[src/rtl/mem_arbiter_pkg.sv]
// Shared types for the two-port memory arbiter: FSM state encoding and the
// width of the port-A starvation counter.
// No ports; imported by mem_arbiter_if and mem_arbiter.
package rv32i_types;

  // Width of the counter that tracks consecutive port-B grants while A waits.
  localparam int STARVE_W = 4;

  typedef enum logic [1:0] {
    IDLE   = 2'd0,
    BUSY_A = 2'd1,
    BUSY_B = 2'd2,
    DONE   = 2'd3
  } arb_state_t;

endpackage

[src/rtl/mem_arbiter_if.sv]
// Bundles the requester ports (A: instruction read, B: data read/write) and
// the shared memory port of the arbiter.
// slave modport = arbiter view; master modport = requesters + memory view.
interface mem_arbiter_if;
  import rv32i_types::*;

  // Port A (instruction fetch, read only)
  logic        read_a;
  logic [31:0] address_a;
  logic        resp_a;
  logic [31:0] rdata_a;

  // Port B (data, read or write)
  logic        read_b;
  logic        write;
  logic [3:0]  wmask;
  logic [31:0] address_b;
  logic [31:0] wdata;
  logic        resp_b;
  logic [31:0] rdata_b;

  // Shared physical memory
  logic        pmem_read;
  logic        pmem_write;
  logic [3:0]  pmem_wmask;
  logic [31:0] pmem_address;
  logic [31:0] pmem_wdata;
  logic        pmem_resp;
  logic [31:0] pmem_rdata;

  modport slave (
    input  read_a, address_a, read_b, write, wmask, address_b, wdata,
           pmem_resp, pmem_rdata,
    output resp_a, rdata_a, resp_b, rdata_b,
           pmem_read, pmem_write, pmem_wmask, pmem_address, pmem_wdata
  );

  modport master (
    output read_a, address_a, read_b, write, wmask, address_b, wdata,
           pmem_resp, pmem_rdata,
    input  resp_a, rdata_a, resp_b, rdata_b,
           pmem_read, pmem_write, pmem_wmask, pmem_address, pmem_wdata
  );

endinterface

[src/rtl/mem_arbiter.sv]
// Arbitrates one shared memory between port A (instruction reads) and port B
// (data reads/writes); B has priority but A is granted after STARVE_LIMIT
// consecutive B grants while A waits. One transaction in flight at a time.
// Ports: clk, rst_n (async active-low), bus (mem_arbiter_if.slave).
module mem_arbiter
  import rv32i_types::*;
#(
  parameter int unsigned STARVE_LIMIT = 4  // legal range 1..15
) (
  input  logic           clk,
  input  logic           rst_n,
  mem_arbiter_if.slave   bus
);

  localparam logic [STARVE_W-1:0] LIMIT = STARVE_W'(STARVE_LIMIT);

  arb_state_t          state_q, state_d;
  logic [STARVE_W-1:0] starve_q, starve_d;

  // Transaction registers: the memory port is driven only from these, so a
  // requester changing its inputs mid-transaction has no effect.
  logic        owner_a_q;
  logic        is_wr_q;
  logic [31:0] addr_q;
  logic [31:0] wdata_q;
  logic [3:0]  wmask_q;
  logic [31:0] rdata_a_q;
  logic [31:0] rdata_b_q;

  logic req_b;
  logic grant_a;
  logic grant_b;

  assign req_b   = bus.read_b | bus.write;
  // A wins only when B is silent or B has used up its run of grants.
  assign grant_a = (state_q == IDLE) && bus.read_a && (!req_b || (starve_q == LIMIT));
  assign grant_b = (state_q == IDLE) && req_b && !grant_a;

  // State register
  always_ff @(posedge clk or negedge rst_n) begin
    if (!rst_n) begin
      state_q  <= IDLE;
      starve_q <= '0;
    end else begin
      state_q  <= state_d;
      starve_q <= starve_d;
    end
  end

  // Next-state logic
  always_comb begin
    state_d  = state_q;
    starve_d = starve_q;
    case (state_q)
      IDLE: begin
        if (grant_a) begin
          state_d  = BUSY_A;
          starve_d = '0;
        end else if (grant_b) begin
          state_d = BUSY_B;
          if (!bus.read_a)            starve_d = '0;
          else if (starve_q != LIMIT) starve_d = starve_q + 1'b1;
        end
      end
      BUSY_A, BUSY_B: begin
        if (bus.pmem_resp) state_d = DONE;
      end
      DONE:    state_d = IDLE;  // bubble lets the requester drop or advance
      default: state_d = IDLE;
    endcase
  end

  // Transaction capture and read-data return
  always_ff @(posedge clk or negedge rst_n) begin
    if (!rst_n) begin
      owner_a_q <= 1'b0;
      is_wr_q   <= 1'b0;
      addr_q    <= '0;
      wdata_q   <= '0;
      wmask_q   <= '0;
      rdata_a_q <= '0;
      rdata_b_q <= '0;
    end else begin
      if (grant_a) begin
        owner_a_q <= 1'b1;
        is_wr_q   <= 1'b0;
        addr_q    <= bus.address_a;
        wdata_q   <= '0;
        wmask_q   <= '0;
      end else if (grant_b) begin
        // Write takes precedence over a simultaneous read_b.
        owner_a_q <= 1'b0;
        is_wr_q   <= bus.write;
        addr_q    <= bus.address_b;
        wdata_q   <= bus.write ? bus.wdata : 32'd0;
        wmask_q   <= bus.write ? bus.wmask : 4'd0;
      end
      if ((state_q == BUSY_A) && bus.pmem_resp)
        rdata_a_q <= bus.pmem_rdata;
      if ((state_q == BUSY_B) && bus.pmem_resp && !is_wr_q)
        rdata_b_q <= bus.pmem_rdata;
    end
  end

  // Output logic
  always_comb begin
    bus.pmem_read  = 1'b0;
    bus.pmem_write = 1'b0;
    bus.resp_a     = 1'b0;
    bus.resp_b     = 1'b0;
    case (state_q)
      BUSY_A: bus.pmem_read = 1'b1;
      BUSY_B: begin
        bus.pmem_read  = !is_wr_q;
        bus.pmem_write = is_wr_q;
      end
      DONE: begin
        bus.resp_a = owner_a_q;
        bus.resp_b = !owner_a_q;
      end
      default: ;
    endcase
  end

  assign bus.pmem_address = addr_q;
  assign bus.pmem_wdata   = wdata_q;
  assign bus.pmem_wmask   = wmask_q;
  assign bus.rdata_a      = rdata_a_q;
  assign bus.rdata_b      = rdata_b_q;

endmodule

[src/flat_wrapper.sv]
// flat-port wrapper written by rule: the top's interface ports become plain ports
module mem_arbiter_flat import rv32i_types::*;
#(
  parameter int unsigned STARVE_LIMIT = 4                      
)
  (clk, rst_n, bus_read_a, bus_address_a, bus_read_b, bus_write, bus_wmask, bus_address_b, bus_wdata, bus_pmem_resp, bus_pmem_rdata, bus_resp_a, bus_rdata_a, bus_resp_b, bus_rdata_b, bus_pmem_read, bus_pmem_write, bus_pmem_wmask, bus_pmem_address, bus_pmem_wdata);
  mem_arbiter_if bus_i ();
  input  logic clk;
  input  logic rst_n;
  input wire logic [$bits(bus_i.read_a)-1:0] bus_read_a;
  input wire logic [$bits(bus_i.address_a)-1:0] bus_address_a;
  input wire logic [$bits(bus_i.read_b)-1:0] bus_read_b;
  input wire logic [$bits(bus_i.write)-1:0] bus_write;
  input wire logic [$bits(bus_i.wmask)-1:0] bus_wmask;
  input wire logic [$bits(bus_i.address_b)-1:0] bus_address_b;
  input wire logic [$bits(bus_i.wdata)-1:0] bus_wdata;
  input wire logic [$bits(bus_i.pmem_resp)-1:0] bus_pmem_resp;
  input wire logic [$bits(bus_i.pmem_rdata)-1:0] bus_pmem_rdata;
  output wire logic [$bits(bus_i.resp_a)-1:0] bus_resp_a;
  output wire logic [$bits(bus_i.rdata_a)-1:0] bus_rdata_a;
  output wire logic [$bits(bus_i.resp_b)-1:0] bus_resp_b;
  output wire logic [$bits(bus_i.rdata_b)-1:0] bus_rdata_b;
  output wire logic [$bits(bus_i.pmem_read)-1:0] bus_pmem_read;
  output wire logic [$bits(bus_i.pmem_write)-1:0] bus_pmem_write;
  output wire logic [$bits(bus_i.pmem_wmask)-1:0] bus_pmem_wmask;
  output wire logic [$bits(bus_i.pmem_address)-1:0] bus_pmem_address;
  output wire logic [$bits(bus_i.pmem_wdata)-1:0] bus_pmem_wdata;
  assign bus_i.read_a = bus_read_a;
  assign bus_i.address_a = bus_address_a;
  assign bus_i.read_b = bus_read_b;
  assign bus_i.write = bus_write;
  assign bus_i.wmask = bus_wmask;
  assign bus_i.address_b = bus_address_b;
  assign bus_i.wdata = bus_wdata;
  assign bus_i.pmem_resp = bus_pmem_resp;
  assign bus_i.pmem_rdata = bus_pmem_rdata;
  assign bus_resp_a = bus_i.resp_a;
  assign bus_rdata_a = bus_i.rdata_a;
  assign bus_resp_b = bus_i.resp_b;
  assign bus_rdata_b = bus_i.rdata_b;
  assign bus_pmem_read = bus_i.pmem_read;
  assign bus_pmem_write = bus_i.pmem_write;
  assign bus_pmem_wmask = bus_i.pmem_wmask;
  assign bus_pmem_address = bus_i.pmem_address;
  assign bus_pmem_wdata = bus_i.pmem_wdata;
  mem_arbiter #(.STARVE_LIMIT(STARVE_LIMIT)) u_core (.clk(clk), .rst_n(rst_n), .bus(bus_i));
endmodule
[config.mk]
export PLATFORM = ihp-sg13g2
export DESIGN_NAME = mem_arbiter_flat
export DESIGN_NICKNAME = d
export VERILOG_FILES = /design/src/rtl/mem_arbiter_pkg.sv /design/src/rtl/mem_arbiter_if.sv /design/src/rtl/mem_arbiter.sv /design/src/flat_wrapper.sv
export SDC_FILE = /design/constraint.sdc
export NUM_CORES = 1
export LEC_CHECK = 0
export BUFFER_PORTS_ARGS = -buffer_cell sg13g2_buf_2
export CAP_MARGIN = 10
export CORE_MARGIN = 22
export CORE_UTILIZATION = 45
export CTS_CLUSTER_DIAMETER = 80
export DETAILED_ROUTE_END_ITERATION = 6
export HOLD_SLACK_MARGIN = 0.06
export PLACE_DENSITY = 0.83
export SYNTH_ARGS = -nofsm -noshare
export SYNTH_HDL_FRONTEND = slang
export SYNTH_SLANG_ARGS = --single-unit
[constraint.sdc]
create_clock -name clk -period 1.3 [get_ports clk]
set_input_delay 0.13 -clock clk [delete_from_list [all_inputs] [get_ports clk]]
set_output_delay 0.13 -clock clk [all_outputs]
set_load 0.01 [all_outputs]
Yosys cells after proc, flatten, opt, wreduce, memory -nomap -nowiden
Cells that the tools add are included.

cells by class
  multiplexer cells = 24
  reduce and logical (&&, ||, !) cells = 17
  add/subtract/negate cells = 1
  bitwise logic cells = 1
  equal/unequal tests = 8

operators by type and width
  cell                 count
  $mux 32              5
  $mux 4               7
  $logic_and 1x1->1    7
  $mux 1               7
  $mux 2               3
  $ne 3x1->1 const B   2
  $pmux 2 s3           1
  $add 4x1->4 const B  1
  $eq 2x2->1 const B   2
  $eq 4x3->1 const B   1
  $logic_not 1->1      4
  $ne 4x3->1 const B   1
  $reduce_and 3->1     1
  $eq 2x1->1 const B   1
  $logic_not 2->1      1
  $ne 2x2->1 const B   1
  $pmux 1 s2           1
  $reduce_and 2->1     1
  $reduce_bool 2->1    1
  $reduce_or 2->1      1
  $logic_or 1x1->1     1
  $or 1x1->1           1

storage, ports and cells
  word-level logic and storage cells = 60
  flip-flop bits (word level) = 140
  input bits = 138

Depth between registers and ports, before layout
Gate-level depths: netlist of the first run.

  depth in word-level cells = 9
  gate-level depth with buffers = 8
  gate-level depth less buffers = 4

Worst setup path before layout of the first run
No wires, ideal clock.

  path kind = register to register
  start = register u_core.state_q[1]
  end = register u_core.addr_q[10], in the netlist u_core.bus.pmem_address[10]
  library setup time = 0.116 ns
  arrival time = 0.888 ns
  cell stages (with the launch flop) = 7
  buffers on the path = 3
  data required time = 1.184 ns
  path slack = 0.295 ns
  cell sequence = dfrbpq_1 buf_8 or2_1 buf_4 nor3_2 buf_8 a21o_1

on the way
  cells in the longest elaborated chain, start to end = 6
  elaborated cells between the ends (all ways) = 8
  classes of those cells = mux (1); reduce/logical (7)

ends and longest elaborated chain
  element                         line                                  source
  start, declared                 mem_arbiter.sv:17                     arb_state_t state_q, state_d;
  start signal, assigned          mem_arbiter.sv:45                     state_q <= state_d;
  $logic_not 2->1 (*)             mem_arbiter.sv:36, mem_arbiter.sv:37
  $logic_and 1x1->1 (2 in a row)  mem_arbiter.sv:36                     assign grant_a = (state_q == IDLE) && bus.read_a && (!req_b || (starve_q == LIMIT));
  $logic_not 1->1                 mem_arbiter.sv:37                     assign grant_b = (state_q == IDLE) && req_b && !grant_a;
  $logic_and 1x1->1               mem_arbiter.sv:37
  $reduce_bool 2->1 (no line)     -
  end signal, assigned            mem_arbiter.sv:87                     addr_q <= bus.address_a;
  end signal, assigned            mem_arbiter.sv:94                     addr_q <= bus.address_b;
  end, declared                   mem_arbiter.sv:24                     logic [31:0] addr_q;

Every way passes the cells marked *; elsewhere a longest branch is shown, timed or not.
A chain may end at the register's enable or synchronous reset.

Worst setup path in the final report of the first run
  start = register u_core.starve_q[2]
  end = register u_core.addr_q[24], in the netlist u_core.bus.pmem_address[24]

on the way
  cells in the longest elaborated chain, start to end = 6
  elaborated cells between the ends (all ways) = 7
  classes of those cells = eq/ne (1); mux (1); reduce/logical (5)

ends and longest elaborated chain
  element                      line               source
  start, declared              mem_arbiter.sv:18  logic [STARVE_W-1:0] starve_q, starve_d;
  start signal, assigned       mem_arbiter.sv:46  starve_q <= starve_d;
  $eq 4x3->1 (*)               mem_arbiter.sv:36
  $logic_or 1x1->1 (*)         mem_arbiter.sv:36
  $logic_and 1x1->1 (*)        mem_arbiter.sv:36
  $logic_not 1->1              mem_arbiter.sv:37
  $logic_and 1x1->1            mem_arbiter.sv:37
  $reduce_bool 2->1 (no line)  -

Marks and branches as above.

==> results.json, run 1 <==
{
  "status": "finished with violations",
  "violations": "max-fanout violations",
  "slowest_delay_ps": 240,
  "dp_hpwl_um": 22600,
  "design.core.area_um2": 24300,
  "syn_area_per_cell_um2": 20.7,
  "grt_overflow": 0,
  "hold_start": "bus_read_b",
  "drt-vias-per-instance": 6.09,
  "cp_max_fo": 8,
  "io_pins": 274,
  "path_class": "flip-flop to flip-flop",
  "rsz0062_at_grt": "no",
  "syn_nets": 672,
  "skew_ps": 11.8,
  "rr_endpoint": "u_core.bus.pmem_address[24]",
  "ir_drop_v": 0.0235,
  "portBuffers": 273,
  "post_synth_instance_area_um2": 11100,
  "rows": 41,
  "p_leak_nw": 616,
  "pwr-share-clk_pct": 26.4,
  "wirelength_um": 36000,
  "cts_buffers": 49,
  "grt_max_degree": 17,
  "track_usage_pct": 11.6,
  "p_seq_share_pct": 46.4,
  "end_kind": "flip-flop",
  "metal2Wirelength_um": 19300,
  "dr_wl_metal3_um": 13500,
  "gp_routability_congestion": 0.592,
  "grt_pass1_wl_um": 50300,
  "drc": 0,
  "ys_seq_area_share_pct": 61.9,
  "first_pass_iters": 5,
  "cts_tree": "built",
  "synth_top_area_cell": "dfrbpq_1",
  "critPathRequiredTime_ps": 1550,
  "p_per_area_nw_per_um2": 1140,
  "synth_top_area_share_pct": 61.9,
  "die-area_um2": 40300,
  "drv_fanout": 1,
  "nets": 1182,
  "arrival_ps": 1500,
  "critPathLaunchType": "flip-flop",
  "reg2reg_depth": 6,
  "worstSkewPairLatency_ps": 370,
  "cts_root_buf": "buf_8",
  "die_h_um": 201,
  "whs_path_depth": 3,
  "worstMarginPinSlew_ps": 441,
  "critical_path.slowest_cell": "buf_1",
  "h-tree-depth": 5,
  "path_cells": "nor2b_2, and3_1, buf_1, buf_1, o21ai_1, a21o_1",
  "ys_ff_latch": 140,
  "drive_gt1_share_pct": 33.1,
  "p_sw_mw": 5.12,
  "p_total_mw": 20.1,
  "netlist_top_cells_area": "dfrbpq_1, mux2_1, o21ai_1",
  "crit_top_cell": "buf_1",
  "max_cap_violations": 0,
  "worstReg2RegStart": "u_core.starve_q[2]",
  "post-route-period-util_pct": 96.3,
  "synthDistinctLibCells": 25,
  "slew_viol_final": 0,
  "min_to": "u_core.starve_q[1]",
  "synthesis.instances": 534,
  "drt_iter0_markers": 498,
  "grt_pass1_vias": 6168,
  "cp_top_family": "buffers and inverters",
  "swShare_pct": 25.5,
  "comb_power_share_pct": 27.2,
  "hold_path_class": "input pin to flip-flop",
  "start_util_pct": 45.7,
  "power.internal_mw": 14.9,
  "die_width_um": 201,
  "path_clk_slew_ps": 30,
  "setup_viol": 0,
  "max-clock-path-buffers": 3,
  "relSlewSlack_pct": 82.4,
  "min_period_ps": 1250,
  "yosysWarnings": 1,
  "hold_viol_final": 0,
  "vias": 6416,
  "tns_ps": 0,
  "fillCellCount": 926,
  "area_delta_synth_final_pct": 59.4,
  "antennaDiodeCount": 0,
  "cts.sinks": 140,
  "wire_per_inst_um": 34.1,
  "ant_nets": 0,
  "antenna_found_initial": 0,
  "nWellTaps": 0,
  "path_buf_inv": 2,
  "fmax_mhz": 799,
  "rrSetupSlack_ps": 50,
  "wl_metal4_um": 3140
}
-- layout by cell type (no fill, tap or decap), drive strengths merged --
cell	synthesis	final
nand2	45	45
nand4	1	1
and3	2	2
and2	1	1
nor2	7	7
or2	3	3
nor2b	1	1
o21ai	107	107
a21oi	3	3
mux2	64	64
inv	40	52
nand3	33	33
buf	41	415
a22oi	2	2
nand3b	2	2
nor3	5	5
dlygate4sd3	0	134
nand2b	4	4
dfrbpq	140	140
a21o	33	33
-- through the flow --
stage / cell area (um^2) / util [%] / setup WS, ps / std cells / hold slack (ps)
floorplan: 11100 / - / 295 / 534 / 227
global placement: 13800 / 57.1 / 99.0 / 854 / 271
detailed placement: 13800 / 57.1 / 51.7 / 854 / 276
CTS: 17600 / 72.6 / 69.0 / 1049 / 87.1
global route: 17600 / 72.8 / 1.81 / 1054 / 91.4
finish: 17600 / 72.8 / 48.4 / 1054 / 111
-- logic make-up after synthesis --
| kind of cell | count (synthesis) | share of synthesized area [%] |
|---|---|---|
| AND/OR/NAND/NOR | 104 | 8.01 |
| multiplexers | 64 | 10.5 |
| AO/OA/AOI/OAI | 145 | 13.0 |
| buffers and inverters | 81 | 6.51 |
| flip-flops | 140 | 61.9 |
-- layout make-up --
cell class | count | area, um^2 | area share [%]
multi-input cells | 313 | 3490 | 19.8
inverters | 40 | 218 | 1.23
flip-flops and latches | 140 | 6860 | 38.9
repair buffers | 500 | 5510 | 31.2
clock buffers | 49 | 1500 | 8.52
clock inverters | 12 | 65.3 | 0.370
-- tightest hold or removal path, cell delays in order --
cell and delay, ps:
buf_2 70, o21ai_1 150, o21ai_1 80
-- layer usage --
metal / global-route usage, % / vias up / share of wire [%]
Metal3: 14.8 / 404 / 38
Metal5: 0 / - / 0.017
Metal1: - / 2970 / -
Metal4: 1.37 / 2 / 8.7
Metal2: 32.5 / 3040 / 54
-- cells in the mapped netlist --
| cell | instances |
|---|---|
| buf_1 | 7 |
| a22oi_1 | 2 |
| nor2_1 | 7 |
| and3_1 | 2 |
| or2_1 | 3 |
| nand4_1 | 1 |
| nor2b_2 | 1 |
| inv_1 | 40 |
| nor3_1 | 3 |
| a21oi_1 | 2 |
| a21oi_2 | 1 |
| nand3_1 | 33 |
| mux2_1 | 64 |
| nand2b_1 | 4 |
| buf_2 | 21 |
| nor3_2 | 2 |
| nand2_2 | 1 |
| o21ai_1 | 107 |
| buf_4 | 5 |
| a21o_1 | 33 |
| dfrbpq_1 | 140 |
| buf_8 | 8 |
| nand2_1 | 44 |
| nand3b_1 | 2 |
| and2_1 | 1 |
-- registers in the layout (all words and copies together) (netlist names) --
signal	cells
u_core.is_wr_q	1
u_core.bus.rdata_a	32
u_core.starve_q	4
u_core.bus.pmem_wdata	32
u_core.bus.pmem_address	32
u_core.owner_a_q	1
u_core.bus.pmem_wmask	4
u_core.state_q	2
u_core.bus.rdata_b	32
-- power groups by stage --
stage                     Combinational [mW]  Sequential (mW)  Clock [mW]
after global routing                    5.84             9.44        5.53
after global placement                  4.84             9.22           0
after detailed placement                4.97             9.28           0
final                                   5.45             9.31        5.30
after CTS                               5.25             9.26        5.26
after floorplan                         2.29             9.51           0
-- worst max path at each step --
stage | start | end | slack [ps] | cells after the start
floorplan | u_core.state_q[1] | u_core.bus.pmem_address[10] | 300 | 6
global placement | u_core.starve_q[2] | u_core.bus.pmem_wdata[2] | 100 | 5
detailed placement | u_core.starve_q[2] | u_core.bus.pmem_wdata[30] | 50 | 5
CTS | u_core.starve_q[2] | u_core.bus.pmem_wdata[10] | 70 | 5
global route | u_core.starve_q[2] | u_core.bus.pmem_address[24] | 2 | 6
finish | u_core.starve_q[2] | u_core.bus.pmem_address[24] | 50 | 6
-- what timing repair did --
| item | in CTS | in global routing |
|---|---|---|
| hold buffers | 134 | 0 |
| setup endpoints to repair | 0 | 29 |
| setup buffers | 0 | 5 |
| gates resized for setup | 0 | 2 |
| endpoints found under the hold margin | 135 | 0 |
(Power assumes the default switching activity.)
==> run 2: changes to the inputs <==
--- a/config.mk
+++ b/config.mk
@@ -5,14 +5,15 @@
 export SDC_FILE = /design/constraint.sdc
 export NUM_CORES = 1
 export LEC_CHECK = 0
-export BUFFER_PORTS_ARGS = -buffer_cell sg13g2_buf_2
+export ABC_AREA = 1
+export BUFFER_PORTS_ARGS = -buffer_cell sg13g2_buf_4
 export CAP_MARGIN = 10
 export CORE_MARGIN = 22
 export CORE_UTILIZATION = 45
 export CTS_CLUSTER_DIAMETER = 80
 export DETAILED_ROUTE_END_ITERATION = 6
 export HOLD_SLACK_MARGIN = 0.06
-export PLACE_DENSITY = 0.83
+export PLACE_DENSITY = 0.75
 export SYNTH_ARGS = -nofsm -noshare
 export SYNTH_HDL_FRONTEND = slang
 export SYNTH_SLANG_ARGS = --single-unit
==> run 2 against run 1 <==
Worst setup slack improved by 53 ps. Power increased by 0.38%. Count of clock-buffer cells in the layout is the same. Wire length decreased by 9.6%. Clock power decreased by 1%. Cell count up 14%. Sequential power decreased by 2%. Non-clock buffer count fell by 21. Critical endpoint is now u_core.bus.pmem_address[27]. Hold slack worse by 38 ps. Via count rose by 1.1%. The flow still finishes with violations (max-fanout violations). Critical path type unchanged. Synthesized cell count is 32% higher. Synthesized area increased by 4.3%.
==> results.json, run 2 <==
{
  "synth_top_area_share_pct": 59.4,
  "cts_buffers": 49,
  "die_h_um": 204,
  "ys_ff_latch": 140,
  "synthesis.instances": 703,
  "drv_fanout": 1,
  "netlist_top_cells_area": "dfrbpq_1, nand2_1, o21ai_1",
  "grt_pass1_vias": 6795,
  "synthSimpleGateAreaFrac_pct": 20.7,
  "synth_comb_area_leader": "simple AND/OR/NAND/NOR gates",
  "yosysWarnings": 1,
  "ant_nets": 0,
  "drive_gt1_share_pct": 29.7,
  "path_class": "flip-flop to flip-flop",
  "post-route-period-util_pct": 92.2,
  "antenna_found_initial": 0,
  "syn_area_per_cell_um2": 16.4,
  "area_delta_synth_final_pct": 64.0,
  "wire_per_inst_um": 27.2,
  "metal2Wirelength_um": 17900,
  "status": "finished with violations",
  "post_synth_instance_area_um2": 11500,
  "vias": 6487,
  "fin_cells": 1197,
  "io_pins": 274,
  "die_width_um": 204,
  "synthDistinctLibCells": 20,
  "cts.sinks": 140,
  "cts_root_buf": "buf_8",
  "syn_nets": 841,
  "synth_commonest_cells": "nand2_1, dfrbpq_1, inv_1",
  "rows": 42,
  "antennaDiodeCount": 0,
  "skew_ps": 7.08,
  "synth_top_area_cell": "dfrbpq_1",
  "cts_tree": "built",
  "track_usage_pct": 10.4,
  "min_period_ps": 1200,
  "relSlewSlack_pct": 90.3,
  "rsz0062_at_grt": "no",
  "drt-vias-per-instance": 5.42,
  "final_common_cell": "buf_4",
  "hold_viol_final": 0,
  "tns_ps": 0,
  "nets": 1325,
  "max_cap_violations": 0,
  "design.core.area_um2": 25400,
  "ir_drop_v": 0.0177,
  "fmax_mhz": 834,
  "grt_overflow": 0,
  "critPathLaunchType": "flip-flop",
  "path_clk_slew_ps": 30,
  "start_util_pct": 45.5,
  "synthMuxAreaShare_pct": 0,
  "grt_pass1_wl_um": 49200,
  "yosysMostFrequentCell": "nand2_1",
  "end_kind": "flip-flop",
  "setup_viol": 0,
  "p_per_area_nw_per_um2": 1060,
  "synthXorXnorAreaFrac_pct": 0.251,
  "slew_viol_final": 0,
  "arrival_ps": 1440,
  "dr_wl_metal3_um": 13200,
  "hold_path_class": "input pin to flip-flop",
  "die-area_um2": 41700,
  "gp_routability_congestion": 0.586,
  "worstSkewPairLatency_ps": 370,
  "dpl.cell_count": 1031,
  "synth-compound-area-share_pct": 8.72,
  "violations": "max-fanout violations",
  "nWellTaps": 0,
  "wirelength_um": 32500,
  "first_pass_iters": 5,
  "portBuffers": 273,
  "h-tree-depth": 5,
  "ys_seq_area_share_pct": 59.4,
  "dp_hpwl_um": 23700,
  "worstMarginPinSlew_ps": 242,
  "max-clock-path-buffers": 3,
  "p_leak_nw": 617,
  "synth_flop_cell": "dfrbpq_1",
  "grt_max_degree": 17,
  "wl_metal4_um": 1390,
  "mostFrequentLayoutCells": "buf_4, nand2_1, dfrbpq_1",
  "drc": 0,
  "cp_max_fo": 8,
  "critPathRequiredTime_ps": 1540,
  "drt_iter0_markers": 398
}
## run 2: cell types whose count changed in the layout (fill, tap and decap cells not counted), sizes merged, moves of 5 or more
| cell | change |
|---|---|
| nand2 | +133 |
| nor3 | -5 |
| dlygate4sd3 | -31 |
| nand2b | +30 |
| nand4 | +31 |
| mux2 | -64 |
| buf | +10 |
| nor2 | +5 |
| inv | +72 |
| a21o | -33 |
## run 2: final timing paths
kind	from	end	slack [ps]	cells past startpoint
worst max register to register	u_core.starve_q[2]	u_core.bus.pmem_address[27]	100	10
worst max-delay path	u_core.starve_q[2]	u_core.bus.pmem_address[27]	100	10
min in group asynchronous	rst_n	u_core.starve_q[3]	100	2
worst min-delay path	bus_address_a[0]	u_core.bus.pmem_address[0]	70	5
max in group asynchronous	rst_n	u_core.bus.pmem_wdata[6]	840	3
worst min register to register	u_core.bus.pmem_wdata[6]	u_core.bus.pmem_wdata[6]	290	2
## run 2: report_power, final
part	total, mW	switching, mW	internal, mW
logic	5.72	2.77	2.95
registers	9.17	0.713	8.46
clock network	5.24	1.57	3.67
## run 2: cells by family (layout without fill, tap and decap cells)
group           Yosys count  count (layout)
simple gates            292             292
xor+xnor                  2               2
flops                   140             140
buf+inv                 158             652
compound gates          111             111
## run 2: repair_timing
action                                  4_1_cts  5_1_grt
gates resized for setup                       0        3
hold buffers                                102        1
endpoints found under the setup margin        0        6
endpoints found under the hold margin       134        1
setup buffers                                 0        2
## run 2: critical path, stage by stage (launching register included)
cell and delay, ps:
dfrbpq_1 200, inv_2 40, nor2_2 50, nand2_2 50, nand2_2 40, buf_1 150
buf_2 150, buf_2 130, nand4_1 120, nand3_1 80, nand2_1 60
## run 2: final cells by class
class / instances / area, um^2
multi-input cells: 405 / 3430
clock buffers: 49 / 1500
repair buffers: 479 / 6470
clock inverters: 12 / 65.3
flip-flops and latches: 140 / 6860
inverters: 112 / 613
fillers: 1009 / 6440
## run 2: routing by layer
metal,GRT usage [%],part of all wire [%],vias to the layer above
Metal1,-,-,3313
Metal2,27.8,55,2976
Metal3,15.0,41,196
Metal4,0.404,4.3,2
Metal5,0,0.015,-
## run 2: stage by stage
step / setup WS [ps] / utilization, % / hold slack (ps) / instance area, um^2 / total power, mW
after detailed placement: 57.7 / 61.7 / 283 / 15700 / 14.7
after global placement: 175 / 61.7 / 279 / 15700 / 14.5
after floorplan: 315 / - / 211 / 11500 / 11.5
after CTS: 57.0 / 74.5 / 60.6 / 18900 / 20.1
after global routing: 4.74 / 74.6 / 63.0 / 18900 / 21.1
final: 101 / 74.6 / 73.3 / 18900 / 20.1
==> run 3: changes to the inputs <==
--- a/config.mk
+++ b/config.mk
@@ -5,7 +5,6 @@
 export SDC_FILE = /design/constraint.sdc
 export NUM_CORES = 1
 export LEC_CHECK = 0
-export ABC_AREA = 1
 export BUFFER_PORTS_ARGS = -buffer_cell sg13g2_buf_4
 export CAP_MARGIN = 10
 export CORE_MARGIN = 22
@@ -13,7 +12,7 @@
 export CTS_CLUSTER_DIAMETER = 80
 export DETAILED_ROUTE_END_ITERATION = 6
 export HOLD_SLACK_MARGIN = 0.06
-export PLACE_DENSITY = 0.75
+export PLACE_DENSITY = 0.76
 export SYNTH_ARGS = -nofsm -noshare
 export SYNTH_HDL_FRONTEND = slang
 export SYNTH_SLANG_ARGS = --single-unit
==> run 3 against run 2 <==
The run still ends with max-fanout violations unresolved. Clock power grew 2%. Non-clock buffer count up 20. First-iteration DRC count rose by 41%.
==> results.json, run 3 (synthesis results as in run 1) <==
{
  "fmax_mhz": 804,
  "violations": "max-fanout violations",
  "dp_hpwl_um": 24300,
  "wirelength_um": 38100,
  "tns_ps": 0,
  "ir_drop_v": 0.0217,
  "cts_root_buf": "buf_8",
  "wire_per_inst_um": 36.2,
  "ant_nets": 0,
  "critPathRequiredTime_ps": 1550,
  "fin_ws_ps": 55.7,
  "hold_path_class": "input pin to asynchronous set/reset pin",
  "reg2reg_depth": 6,
  "rsz0062_at_grt": "no",
  "grt_max_degree": 17,
  "end_kind": "flip-flop",
  "max-clock-path-buffers": 3,
  "slew_viol_final": 0,
  "vias": 6411,
  "post-route-period-util_pct": 95.7,
  "cp-startpoint": "u_core.state_q[1]",
  "path_clk_slew_ps": 30,
  "io_pins": 274,
  "rr_endpoint": "u_core.bus.pmem_address[18]",
  "crit_end": "u_core.bus.pmem_address[18]",
  "die_h_um": 201,
  "critPathLaunchType": "flip-flop",
  "rrSetupSlack_ps": 60,
  "cts_tree": "built",
  "cts.sinks": 140,
  "track_usage_pct": 12.6,
  "mostFrequentLayoutCells": "buf_4, dfrbpq_1, dlygate4sd3_1",
  "final_core_util_pct": 78.6,
  "arrival_ps": 1490,
  "rows": 41,
  "final_common_cell": "buf_4",
  "worstMarginPinSlew_ps": 284,
  "cp_max_fo": 8,
  "drt_iter0_markers": 560,
  "detailedPlace.worstSlack_ps": 74.0,
  "nWellTaps": 0,
  "antenna_found_initial": 0,
  "status": "finished with violations",
  "drt-vias-per-instance": 6.09,
  "nets": 1181,
  "drive_gt1_share_pct": 32.6,
  "hold_viol_final": 0,
  "gp_routability_congestion": 0.605,
  "skew_ps": 9.85,
  "max_cap_violations": 0,
  "grt_pass1_vias": 6695,
  "setup_viol": 0,
  "p_leak_nw": 570,
  "first_pass_iters": 4,
  "worstSkewPairLatency_ps": 370,
  "drc": 0,
  "path_class": "flip-flop to flip-flop",
  "h-tree-depth": 5,
  "cts_buffers": 49,
  "relSlewSlack_pct": 88.7,
  "design.core.area_um2": 24300,
  "min_period_ps": 1240,
  "area_delta_synth_final_pct": 72.1,
  "portBuffers": 273,
  "p_per_area_nw_per_um2": 1110,
  "start_util_pct": 45.7,
  "antennaDiodeCount": 0,
  "die-area_um2": 40300,
  "grt_overflow": 0,
  "grt_pass1_wl_um": 54900,
  "worstReg2RegStart": "u_core.state_q[1]",
  "die_width_um": 201,
  "drv_fanout": 1
}
run 3: area by class of cell:
| class | instances | area (um^2) |
|---|---|---|
| repair buffers | 499 | 6920 |
| flip-flops and latches | 140 | 6860 |
| fillers | 809 | 5200 |
| multi-input cells | 313 | 3490 |
| clock buffers | 49 | 1500 |
| inverters | 40 | 218 |
| clock inverters | 12 | 65.3 |
run 3: power breakdown:
group | switching [mW] | total (mW) | internal (mW)
sequential | 0.914 | 9.48 | 8.57
combinational | 2.80 | 6.33 | 3.53
clock | 1.65 | 5.33 | 3.67
total | 5.37 | 21.1 | 15.8
run 3: per-layer routing:
metal | track usage, % | part of all wire [%] | wire length (um) | up-vias
Metal1 | - | - | - | 2976
Metal2 | 34.0 | 55 | 21000 | 3111
Metal3 | 16.6 | 37 | 14300 | 320
Metal4 | 2.12 | 7.4 | 2830 | 4
Metal5 | 0 | 0.10 | 39 | -
run 3: how the worst min path moves through the flow:
stage / from / end / slack, ps
2_1_floorplan: rst_n / u_core.bus.pmem_address[0] / 230
3_3_place_gp: u_core.bus.pmem_wdata[5] / u_core.bus.pmem_wdata[5] / 280
3_5_place_dp: u_core.bus.pmem_wdata[25] / u_core.bus.pmem_wdata[25] / 280
4_1_cts: rst_n / u_core.bus.pmem_wmask[1] / 70
5_1_grt: rst_n / u_core.bus.pmem_wdata[25] / 90
6_report: rst_n / u_core.bus.pmem_wmask[1] / 90
run 3: timing repair:
action / 4_1_cts / 5_1_grt
hold buffers: 136 / 0
hold endpoints to repair: 137 / 0
resized for setup: 0 / 3
setup buffers: 0 / 0
endpoints found under the setup margin: 0 / 8
run 3: critical path, stage by stage (launching register included):
cell,delay (ps)
dfrbpq_1,230
nor2_1,160
buf_2,180
buf_2,160
nand3_1,140
o21ai_1,150
a21o_1,110
run 3: stage by stage:
| step | hold slack [ps] | instance area, um^2 | std cells | power (mW) |
|---|---|---|---|---|
| 3_3_place_gp | 276 | 15300 | 856 | 15.0 |
| 2_1_floorplan | 227 | 11100 | 534 | 11.8 |
| 5_1_grt | 85.8 | 19100 | 1053 | 21.9 |
| 6_report | 92.3 | 19100 | 1053 | 21.1 |
| 4_1_cts | 70.4 | 19000 | 1053 | 20.8 |
| 3_5_place_dp | 281 | 15300 | 856 | 15.2 |
